==> src/rtl/fifo_pkg.sv <==
// rtl/fifo_pkg.sv - shared types and sizing helpers for the sync_fifo_ctrl family
package fifo_pkg;

  typedef enum logic {
    RD_STANDARD = 1'b0,
    RD_FWFT     = 1'b1
  } read_mode_e;

  localparam int DEFAULT_ADDR_WIDTH = 4;
  localparam int DEFAULT_DEPTH      = 1 << DEFAULT_ADDR_WIDTH;
  localparam int DEFAULT_COUNT_W    = DEFAULT_ADDR_WIDTH + 1;

  function automatic int clog2(input int value);
    int r;
    int v;
    r = 0;
    v = value - 1;
    while (v > 0) begin
      r = r + 1;
      v = v >> 1;
    end
    return r;
  endfunction

  function automatic int fifo_depth(input int addr_width);
    return 1 << addr_width;
  endfunction

  function automatic int count_width(input int addr_width);
    return addr_width + 1;
  endfunction

endpackage

==> src/rtl/fifo_ptr_ctrl.sv <==
// rtl/fifo_ptr_ctrl.sv - pointers, fill count, accept logic and level flags
// Sticky overflow/underflow registers exist only when FIFO_ERR_FLAGS_EN is defined.
module fifo_ptr_ctrl
  import fifo_pkg::*;
#(
  parameter int ADDR_WIDTH = 4,
  parameter int AF_THRESH  = (1 << ADDR_WIDTH) - 2,
  parameter int AE_THRESH  = 1
) (
  input  logic                  i_clk,
  input  logic                  i_rst,
  input  logic                  i_write_enable,
  input  logic                  i_read_enable,
  output logic                  o_push,
  output logic                  o_pop,
  output logic [ADDR_WIDTH-1:0] o_wr_addr,
  output logic [ADDR_WIDTH-1:0] o_rd_addr,
  output logic                  o_full,
  output logic                  o_empty,
  output logic                  o_almost_full,
  output logic                  o_almost_empty,
  output logic [ADDR_WIDTH:0]   o_count,
  output logic                  o_overflow,
  output logic                  o_underflow
);

  localparam int DEPTH = fifo_depth(ADDR_WIDTH);
  localparam int CW    = count_width(ADDR_WIDTH);
  localparam logic [CW-1:0] C_DEPTH = CW'(DEPTH);
  localparam logic [CW-1:0] C_AF    = CW'(AF_THRESH);
  localparam logic [CW-1:0] C_AE    = CW'(AE_THRESH);

  if (AE_THRESH >= AF_THRESH || AF_THRESH < 1 || AF_THRESH > DEPTH ||
      AE_THRESH < 0 || AE_THRESH > DEPTH - 1) begin : g_bad_thresh
    $error("fifo_ptr_ctrl: illegal AF_THRESH/AE_THRESH combination");
  end

  logic [CW-1:0] r_wr_ptr;
  logic [CW-1:0] r_rd_ptr;
  logic [CW-1:0] r_count;
  logic          w_push;
  logic          w_pop;

  // All flags come from the registered count, so they lag the causing edge by one cycle.
  assign o_full         = (r_count == C_DEPTH);
  assign o_empty        = (r_count == '0);
  assign o_almost_full  = (r_count >= C_AF);
  assign o_almost_empty = (r_count <= C_AE);
  assign o_count        = r_count;

  assign w_push    = i_write_enable && !o_full;
  assign w_pop     = i_read_enable && !o_empty;
  assign o_push    = w_push;
  assign o_pop     = w_pop;
  assign o_wr_addr = r_wr_ptr[ADDR_WIDTH-1:0];
  assign o_rd_addr = r_rd_ptr[ADDR_WIDTH-1:0];

  always_ff @(posedge i_clk or posedge i_rst) begin
    if (i_rst) begin
      r_wr_ptr <= '0;
      r_rd_ptr <= '0;
      r_count  <= '0;
    end else begin
      if (w_push) r_wr_ptr <= r_wr_ptr + 1'b1;
      if (w_pop)  r_rd_ptr <= r_rd_ptr + 1'b1;
      if (w_push && !w_pop)      r_count <= r_count + 1'b1;
      else if (w_pop && !w_push) r_count <= r_count - 1'b1;
    end
  end

`ifdef FIFO_ERR_FLAGS_EN
  logic r_overflow;
  logic r_underflow;

  always_ff @(posedge i_clk or posedge i_rst) begin
    if (i_rst) begin
      r_overflow  <= 1'b0;
      r_underflow <= 1'b0;
    end else begin
      if (i_write_enable && o_full) r_overflow  <= 1'b1;
      if (i_read_enable && o_empty) r_underflow <= 1'b1;
    end
  end

  assign o_overflow  = r_overflow;
  assign o_underflow = r_underflow;
`else
  assign o_overflow  = 1'b0;
  assign o_underflow = 1'b0;
`endif

endmodule

==> src/rtl/sync_fifo_ctrl.sv <==
// rtl/sync_fifo_ctrl.sv - single-clock FIFO with level flags, standard or FWFT read
// Optional sticky overflow/underflow flags are enabled by defining FIFO_ERR_FLAGS_EN.
module sync_fifo_ctrl
  import fifo_pkg::*;
#(
  parameter int DATA_WIDTH = 8,
  parameter int ADDR_WIDTH = 4,
  parameter int FWFT       = 0,
  parameter int AF_THRESH  = (1 << ADDR_WIDTH) - 2,
  parameter int AE_THRESH  = 1
) (
  input  logic                  clk,
  input  logic                  rst,
  input  logic                  write_enable,
  input  logic [DATA_WIDTH-1:0] write_data,
  input  logic                  read_enable,
  output logic [DATA_WIDTH-1:0] read_data,
  output logic                  full,
  output logic                  empty,
  output logic                  almost_full,
  output logic                  almost_empty,
  output logic [ADDR_WIDTH:0]   count,
  output logic                  overflow,
  output logic                  underflow
);

  localparam int DEPTH = fifo_depth(ADDR_WIDTH);

  logic                  w_push;
  logic                  w_pop;
  logic [ADDR_WIDTH-1:0] w_wr_addr;
  logic [ADDR_WIDTH-1:0] w_rd_addr;
  logic [DATA_WIDTH-1:0] r_mem [DEPTH];

  fifo_ptr_ctrl #(
    .ADDR_WIDTH (ADDR_WIDTH),
    .AF_THRESH  (AF_THRESH),
    .AE_THRESH  (AE_THRESH)
  ) u_ptr (
    .i_clk          (clk),
    .i_rst          (rst),
    .i_write_enable (write_enable),
    .i_read_enable  (read_enable),
    .o_push         (w_push),
    .o_pop          (w_pop),
    .o_wr_addr      (w_wr_addr),
    .o_rd_addr      (w_rd_addr),
    .o_full         (full),
    .o_empty        (empty),
    .o_almost_full  (almost_full),
    .o_almost_empty (almost_empty),
    .o_count        (count),
    .o_overflow     (overflow),
    .o_underflow    (underflow)
  );

  // Storage is deliberately not reset; reset only discards contents via the pointers.
  always_ff @(posedge clk) begin
    if (w_push) r_mem[w_wr_addr] <= write_data;
  end

  if (FWFT == int'(RD_FWFT)) begin : g_fwft
    assign read_data = r_mem[w_rd_addr];
  end else begin : g_std
    logic [DATA_WIDTH-1:0] r_read_data;

    always_ff @(posedge clk or posedge rst) begin
      if (rst)        r_read_data <= '0;
      else if (w_pop) r_read_data <= r_mem[w_rd_addr];
    end

    assign read_data = r_read_data;
  end

endmodule

==> config.mk <==
export PLATFORM = ihp-sg13g2
export DESIGN_NAME = sync_fifo_ctrl
export DESIGN_NICKNAME = d
export VERILOG_FILES = /design/src/rtl/fifo_pkg.sv /design/src/rtl/fifo_ptr_ctrl.sv /design/src/rtl/sync_fifo_ctrl.sv
export SDC_FILE = /design/constraint.sdc
export NUM_CORES = 1
export LEC_CHECK = 0
export ABC_AREA = 1
export BUFFER_PORTS_ARGS = -buffer_cell sg13g2_buf_4
export CAP_MARGIN = 25
export CELL_PAD_IN_SITES_DETAIL_PLACEMENT = 1
export CELL_PAD_IN_SITES_GLOBAL_PLACEMENT = 1
export CORE_MARGIN = 17
export CORE_UTILIZATION = 53
export CTS_CLUSTER_DIAMETER = 100
export CTS_CLUSTER_SIZE = 7
export DETAILED_ROUTE_END_ITERATION = 10
export MAX_ROUTING_LAYER = Metal4
export PLACE_DENSITY_LB_ADDON = 0.1
export SYNTH_ARGS = -nofsm -noshare
export SYNTH_HDL_FRONTEND = slang
export SYNTH_HIERARCHICAL = 1
export SYNTH_SLANG_ARGS = --single-unit
==> constraint.sdc <==
create_clock -name clk -period 1.8 [get_ports clk]
set_input_delay 0.27 -clock clk [delete_from_list [all_inputs] [get_ports clk]]
set_output_delay 0.27 -clock clk [all_outputs]
set_load 0.03 [all_outputs]
Yosys cells after proc, flatten, opt, wreduce, memory -nomap -nowiden
Memories as Yosys holds them, arrays and structs flattened. A register that Yosys moved wholly into a read port is not among the register bits. Cells that the tools add are included.

Register bits: 15. Bits in writable memories: 128. Bits of input ports: 12. Output and inout bits: 19. Word-level logic and storage cells: 25. Memories: 1.

$add $sub $neg: 4. $lt $le $gt $ge: 2. Equality and inequality tests: 1. Muxes and demuxes: 4. Reductions and logical operators: 10.

Memories: r_mem (depth 16, width 8, read ports 1, clocked after Yosys merged registers in 1, write ports 1, line sync_fifo_ctrl.sv:33) `logic [DATA_WIDTH-1:0] r_mem [DEPTH];`.

Operators by type and width (number): adder 5 x 1 -> 5 bit (second input constant) (3); 2-to-1 mux 5 bit (2); == test 5 bit (second input constant) (1); greater-or-equal comparator 5 x 4 -> 1 bit (second input constant) (1); <= comparator 5 x 1 -> 1 bit (second input constant) (1); zero test 5 bit (1); subtractor 5 x 1 -> 5 bit (second input constant) (1); logical AND 1 bit (4); zero test 1 bit (4); 2-to-1 mux 1 bit (2); nonzero test 2 bit (1).

Longest topological paths before layout
Gate-level depths: netlist of the first run.

Depth after elaboration: 7. Depth in mapped cells: 11. Depth with buffers taken out: 9.

By module
Netlist of the first run, hierarchy kept.

By module, submodules not included: sync_fifo_ctrl (times used 1, cells each 815, area an instance 12474.0 µm², sequential area each 6662.5 µm²); fifo_ptr_ctrl (times used 1, cells each 74, area an instance 1221.1 µm², sequential area each 636.9 µm²).

Worst setup path before layout of the first run
No wires, ideal clock.

Path kind: register -> register. From: register u_ptr.r_count[1], in the netlist u_ptr/o_count[1]. To: memory r_mem[5][3]. Setup time: 0.126 ns. Arrival time: 1.301 ns. Required time: 1.674 ns. Path slack: 0.373 ns. Cell stages (with the launch flop): 11. Path buffers: 2. Clock period less this slack: 1.427 ns. Cells stage by stage: dfrbpq_1 nor2_2 nand2_1 nor2_2 nor2b_1 nand3_1 nor2b_1 buf_4 buf_8 nand2_1 o21ai_1.

Cells in the longest elaborated chain, start to end: 5.

Ends and longest elaborated chain: from (decl) (line fifo_ptr_ctrl.sv:40) `logic [CW-1:0] r_count;`; from (signal assigned) (line fifo_ptr_ctrl.sv:66) `if (w_push && !w_pop) r_count <= r_count + 1'b1;`; from (signal assigned) (line fifo_ptr_ctrl.sv:67) `else if (w_pop && !w_push) r_count <= r_count - 1'b1;`; == test 5 bit (line fifo_ptr_ctrl.sv:45) `assign o_full = (r_count == C_DEPTH);`; named net full (line sync_fifo_ctrl.sv:18) `output logic full,`; zero test 1 bit (line fifo_ptr_ctrl.sv:51) `assign w_push = i_write_enable && !o_full;`; logical AND 1 bit (line fifo_ptr_ctrl.sv:51); named net w_push (line sync_fifo_ctrl.sv:29) `logic w_push;`; 2-to-1 mux 1 bit (line sync_fifo_ctrl.sv:59) `if (w_push) r_mem[w_wr_addr] <= write_data;`; 2-to-1 mux 1 bit (implied by the code) (line sync_fifo_ctrl.sv:59); to (decl) (line sync_fifo_ctrl.sv:33).

The timed path passes the listed nets, and every way through them passes these cells.

Worst setup path after layout of the first run
From: register u_ptr.r_count[2], in the netlist u_ptr/o_count[2]. To: memory r_mem[6][4].

Cells in the longest elaborated chain, start to end: 5.

Ends and longest elaborated chain (line): == test 5 bit (fifo_ptr_ctrl.sv:45); zero test 1 bit (fifo_ptr_ctrl.sv:51); logical AND 1 bit (fifo_ptr_ctrl.sv:51); named net w_push (sync_fifo_ctrl.sv:29); 2-to-1 mux 1 bit (sync_fifo_ctrl.sv:59); 2-to-1 mux 1 bit (implied by the code) (sync_fifo_ctrl.sv:59).

The timed path passes the listed nets, and every way through them passes these cells.

==> results of run 1 <==
## registers in the layout, indices dropped and copies added (netlist names)
| name | cells |
|---|---|
| r_mem | 128 |
| read_data | 8 |
| u_ptr/o_count | 5 |
| u_ptr/r_rd_ptr | 4 |
| u_ptr/r_wr_ptr | 4 |
## kinds of logic (layout without fill, tap and decap cells)
kind of cell              Yosys count  in the layout  share of synthesized area (%)
and+or+nand+nor                   464            464                           27.1
AOI/OAI and AO/OA                 150            150                           10.1
other                               2            130                          0.106
DFF                               149            149                           53.3
buffers and inverters             112            232                           8.15
xor gates and xnor gates           12             12                           1.27
## cell usage after synthesis, types with 2 or more instances
| cell type | count | area, um2 |
|---|---|---|
| nor2_2 | 13 | 142 |
| a21oi_1 | 31 | 281 |
| nand3_1 | 78 | 708 |
| nor3_2 | 2 | 32.7 |
| inv_4 | 4 | 43.5 |
| nor2_1 | 24 | 174 |
| nand2_2 | 15 | 163 |
| buf_2 | 10 | 90.7 |
| nand2_1 | 294 | 2130 |
| nand2b_1 | 23 | 209 |
| dfrbpq_1 | 149 | 7300 |
| buf_8 | 13 | 307 |
| buf_1 | 11 | 79.8 |
| inv_1 | 52 | 283 |
| a21oi_2 | 3 | 43.5 |
| nor2b_1 | 10 | 90.7 |
| xnor2_1 | 8 | 116 |
| xor2_1 | 4 | 58.1 |
| buf_4 | 21 | 305 |
| o21ai_1 | 115 | 1040 |
## metal layers
layer   up-vias  wire, um  GRT usage [%]
Metal2     2848     14700           25.2
Metal3       96     12700           16.2
Metal1     3334         -              -
Metal5        -         0              -
Metal4        0       754              0
## final timing paths
path | start | end | depth (start not counted)
setup / recovery | u_ptr/o_count[2] | r_mem[6][4] | 10
hold reg to reg | r_mem[15][2] | r_mem[15][2] | 2
max in group asynchronous | rst | u_ptr/r_wr_ptr[2] | 3
setup reg to reg | u_ptr/o_count[2] | r_mem[6][4] | 10
hold / removal | write_data[1] | r_mem[5][1] | 3
min in group asynchronous | rst | u_ptr/o_count[4] | 2
## power by group through the flow
stage / registers [mW] / logic, mW / clock network, mW
2_1_floorplan: 7.17 / 2.92 / 0
3_3_place_gp: 7.21 / 3.94 / 0
3_5_place_dp: 7.25 / 4.07 / 0
4_1_cts: 7.23 / 4.14 / 3.85
5_1_grt: 7.34 / 4.68 / 4.00
6_report: 7.22 / 4.14 / 3.82
## area by class of cell
type,count,area [um2]
clock inverter,11,59.9
multi-input combinational,626,5270
inverter,57,334
fill,1702,8880
sequential,149,7300
timing repair buffer,115,1160
tie,130,943
clock buffer,49,1500
## worst max-delay path, delay by kind of cell (launching register included)
family	cells	cell delay (ns)
simple gates	6	0.67
flops	1	0.27
buf+inv	3	0.41
compound gates	1	0.11
## what timing repair did
action	4_1_cts	5_1_grt
setup buffers	0	1
setup endpoints to repair	0	10
gates resized for setup	0	1
==> impl_metrics.csv, run 1 <==
group,metric,value,unit
run_status,outcome,"finished with violations",
run_status,violations,"max-fanout violations",
sta,clock-skew-final,0.0237,ns
power,internal_power,10.9,mW
floorplanning,rows,42,
place,postPlaceCellArea,0.0150,mm2
cts,cts_tree,"built",
power,sw_frac_of_total,28.4,%
power,p_seq_share,47.6,%
sta,hold_viol_final,0,
sta,slew_headroom,89.1,%
cts,path_clk_slew,0.03,ns
drt,firstDrtPassIters,4,
place,dp.cells,1076,
cts,clockBufferDepth,3,
cells_and_area,syn_to_final_growth,21.0,%
synthesis,ys_warn_count,4,
synthesis,ys_seq_elements,149,
cells_and_area,final_util,65.1,%
floorplanning,ios,31,
critical_path,ff2ff_setup_slack,0.23,ns
floorplanning,die_h,195,um
critical_path,criticalPathCategory,"flip-flop to flip-flop",
floorplanning,fp.dieArea,0.0379,mm2
power,p_comb_share,27.3,%
floorplanning,taps,0,
synthesis,ys_types,29,
drt,drc,0,
place,place_hpwl,20900,um
sta,setup_violations,0,
cts,htree_levels,5,
global_routing,grt_pass1_vias,6694,
synthesis,synth_area,0.0137,mm2
cts,cts_root_buffer,"buf_8",
power,total_power,15.2,mW
sta,hold-worst-slack,0.0582,ns
sta,tns,0,ns
power,peakVddDrop,0.0429,V
global_routing,grt_util_all_layers,14.0,%
global_routing,globalRouteOverflowTotal,0,
floorplanning,core,0.0255,mm2
cts,cts_sinks,149,
critical_path,cp.arrival,1.82,ns
cells_and_area,diodes,0,
power,power_leakage,538,nW
run,maxCapViolCount,0,
synthesis,ys_seq_area_share,53.3,%
sta,tightest_slew,0.273,ns
drt,num_vias,6278,
sta,setup_slack,0.228,ns
sta,timing.final.max_slew_violations,0,
critical_path,cp-start-kind,"flip-flop",
sta,fin_crit,1.57,ns
drt,ant_nets,0,
sta,fmax,636,MHz
power,clockPowerShare,25.2,%
place,place_ws,0.0802,ns
place,io_buffers,28,
floorplanning,die_w,195,um
place,gp_congestion,0.622,
critical_path,cp_cell_sequence,"nor2_2, nand2_1, nor2_2, nor2b_1, buf_1, inv_4, nor3_2, nand2_2, buf_1, o21ai_1",
floorplanning,initial_core_util,53.8,%
cells_and_area,final_nets,1140,
drt,viasPerCell,5.52,
drt,wl_per_cell,24.7,um
power,p_sw,4.32,mW
cells_and_area,final_area,0.0166,mm2
hold_path,min_path_type,"input port to flip-flop",
global_routing,grt_max_degree,17,
sta,drv_fanout,1,
cells_and_area,final_common_cell,"nand2_1",
critical_path,cp_slowest_cell,"dfrbpq_1",
cts,cts_buffers,49,
cells_and_area,layout-drive-gt1-share,11.7,%
power,powerDensity,917,mW/mm2
critical_path,end_kind,"flip-flop",
cts,ctsHoldBuffers,0,
synthesis,syn_inst,889,
cells_and_area,finalNonFillerCells,1137,
sta,rsz0062_at_grt,"false",
global_routing,grt_pass1_wl,44600,um
sta,finalCritPeriodShare,87.3,%
global_routing,antenna_found_initial,0,
synthesis,synth.avg_cell_area,15.4,um2
critical_path,crit_path_max_incr_delay,0.27,ns
cells_and_area,layout.cells.most_common_list,"nand2_1, dfrbpq_1, tiehi, o21ai_1, nand3_1",
drt,wl,28100,um
drt,drtIter0Drc,279,
synthesis,ys.flop_type,"dfrbpq_1",
cts,insertion_delay,0.38,ns
critical_path,required,2.05,ns
critical_path,crit_fanout,8,
(Power assumes the default switching activity.)
==> inputs of run 2 (changes only) <==
ABC_AREA = unset   (was 1)
CORE_UTILIZATION = 57   (was 53)
CTS_CLUSTER_DIAMETER = unset   (was 100)
PLACE_DENSITY = 0.95   (was unset)
PLACE_DENSITY_LB_ADDON = unset   (was 0.1)
==> impl_metrics.csv, run 2 <==
group,metric,value,unit
run_status,outcome,"finished with violations",
run_status,violations,"max-fanout violations",
global_routing,antenna_found_initial,0,
critical_path,cp_slowest_cell,"dfrbpq_1",
cts,htree_levels,5,
critical_path,worstReg2RegStart,"u_ptr/o_count[3]",
cells_and_area,syn_to_final_growth,20.1,%
floorplanning,rows,39,
cells_and_area,finalNonFillerCells,714,
synthesis,yosys-top-cells-area,"dfrbpq_1, mux2_1, mux4_1",
global_routing,grt_pass1_vias,5071,
cts,cts_buffers,49,
critical_path,cp-start-kind,"flip-flop",
critical_path,cpLargestDelayFamily,"simple AND/OR/NAND/NOR gates",
drt,wl,27100,um
floorplanning,ios,31,
critical_path,ff2ff_path_depth,8,
place,io_buffers,28,
cts,cts_setup_buffers,0,
synthesis,ys_seq_area_share,56.0,%
drt,num_vias,4642,
synthesis,synth.avg_cell_area,26.3,um2
cells_and_area,regMostFlops,"r_mem",
sta,slew_headroom,82.4,%
cts,insertion_delay,0.37,ns
drt,ant_nets,0,
place,postPlaceCellArea,0.0141,mm2
floorplanning,taps,0,
critical_path,ff2ff_setup_slack,0.12,ns
sta,setup_violations,0,
sta,rsz0062_at_grt,"false",
synthesis,yosysTopAreaCellShare,56.0,%
drt,drc,0,
global_routing,grt_util_all_layers,15.2,%
drt,top_layer,"Metal4",
cts,clockBufferDepth,3,
synthesis,ys_warn_count,4,
drt,drtIter0Drc,267,
synthesis,synth_top_area_cell,"dfrbpq_1",
sta,fmax,594,MHz
synthesis,ys.flop_type,"dfrbpq_1",
sta,tightest_slew,0.440,ns
sta,tns,0,ns
sta,hold-worst-slack,0.0957,ns
cts,cts_sinks,149,
hold_path,min_to,"r_mem[0][5]",
critical_path,end_kind,"flip-flop",
floorplanning,core,0.0222,mm2
place,gp_congestion,0.561,
sta,fin_crit,1.68,ns
global_routing,globalRouteOverflowTotal,0,
cts,ctsHoldBuffers,0,
cts,cts_tree,"built",
cells_and_area,layout-drive-gt1-share,14.7,%
sta,hold_viol_final,0,
critical_path,crit_path_max_incr_delay,0.28,ns
cts,cts_resized,0,
floorplanning,fp.dieArea,0.0343,mm2
cts,cts_root_buffer,"buf_8",
drt,viasPerCell,6.50,
synthesis,ys_types,34,
drt,wl_per_cell,38.0,um
synthesis,synth_area,0.0130,mm2
power,peakVddDrop,0.0115,V
critical_path,criticalPathCategory,"flip-flop to flip-flop",
hold_path,min-delay-start,"write_data[5]",
sta,drv_fanout,1,
sta,timing.final.max_slew_violations,0,
synthesis,syn_inst,495,
critical_path,required,2.05,ns
critical_path,cp.arrival,1.93,ns
place,dp.cells,654,
cells_and_area,diodes,0,
cells_and_area,largest_register_ffs,128,
cells_and_area,final_util,70.4,%
power,powerDensity,976,mW/mm2
power,total_power,15.3,mW
critical_path,crit_fanout,8,
critical_path,cp_cell_sequence,"nor3_2, nand2_1, and2_1, nor2b_2, nand2_2, nor2_1, buf_1, mux2_1",
cells_and_area,layout.cells.most_common_list,"mux2_1, dfrbpq_1, tiehi, buf_1, buf_8",
cells_and_area,final_nets,717,
global_routing,grt_pass1_wl,41300,um
place,place_hpwl,17400,um
floorplanning,initial_core_util,58.6,%
synthesis,synth_most_common_cell,"mux2_1",
cts,path_clk_slew,0.03,ns
sta,finalCritPeriodShare,93.6,%
drt,routedLengthmetal2,15300,um
floorplanning,die_h,185,um
critical_path,critical_path_buf_inv_count,1,
hold_path,whs_path_depth,2,
sta,clock-skew-final,0.00492,ns
power,power_leakage,459,nW
cells_and_area,final_area,0.0157,mm2
hold_path,min_path_type,"input port to flip-flop",
drt,firstDrtPassIters,4,
floorplanning,die_w,185,um
cells_and_area,final_common_cell,"mux2_1",
synthesis,ys_seq_elements,149,
run,maxCapViolCount,0,
synthesis,synth.top_cells.by_count,"mux2_1, dfrbpq_1, mux4_1",
critical_path,reg2reg_to,"r_mem[9][2]",
sta,setup_slack,0.116,ns
drt,wl_metal3,10700,um
drt,wl_metal4,1140,um
place,place_ws,0.172,ns
global_routing,grt_max_degree,17,
cells_and_area,fillers,1159,
run 2: logic make-up (layout without fill, tap and decap cells):
| logic type | after synthesis | in the layout | synth area share (%) |
|---|---|---|---|
| multiplexers | 188 | 188 | 30.5 |
| buffers and inverters | 61 | 152 | 5.75 |
| XOR/XNOR | 11 | 11 | 1.23 |
| AO/OA/AOI/OAI | 26 | 26 | 2.03 |
| other | 2 | 130 | 0.111 |
| flip-flops | 149 | 149 | 56.0 |
| AND/OR/NAND/NOR | 58 | 58 | 4.40 |
run 2: power breakdown:
| part | total (mW) | internal [mW] | switching [mW] |
|---|---|---|---|
| registers | 7.53 | 6.71 | 0.823 |
| logic | 3.88 | 2.31 | 1.57 |
| clock network | 3.87 | 2.65 | 1.22 |
| total | 15.3 | 11.7 | 3.62 |
run 2: layout make-up:
cell class                 count  area [um2]  share of cell area (%)
sequential                   149        7300                    46.6
clock buffer                  49        1500                    9.61
inverter                      12        65.3                   0.417
multi-input combinational    283        4970                    31.7
clock inverter                11        59.9                   0.383
tie                          130         943                    6.03
timing repair buffer          80         811                    5.18
run 2: layer usage:
metal   track usage (%)  up-vias
Metal5                -        -
Metal4            0.862        0
Metal3             15.7      117
Metal2             28.9     2302
Metal1                -     2223
run 2: worst max path at each step:
stage                startpoint          end  slack, ns  cells after the start
2_1_floorplan  u_ptr/o_count[1]  r_mem[2][0]       0.46                      7
3_3_place_gp   u_ptr/o_count[3]  r_mem[2][0]       0.29                      7
3_5_place_dp   u_ptr/o_count[3]  r_mem[2][6]       0.17                      7
4_1_cts        u_ptr/o_count[3]  r_mem[9][2]       0.15                      8
5_1_grt        u_ptr/o_count[3]  r_mem[9][3]       0.01                      8
6_report       u_ptr/o_count[3]  r_mem[9][2]       0.12                      8
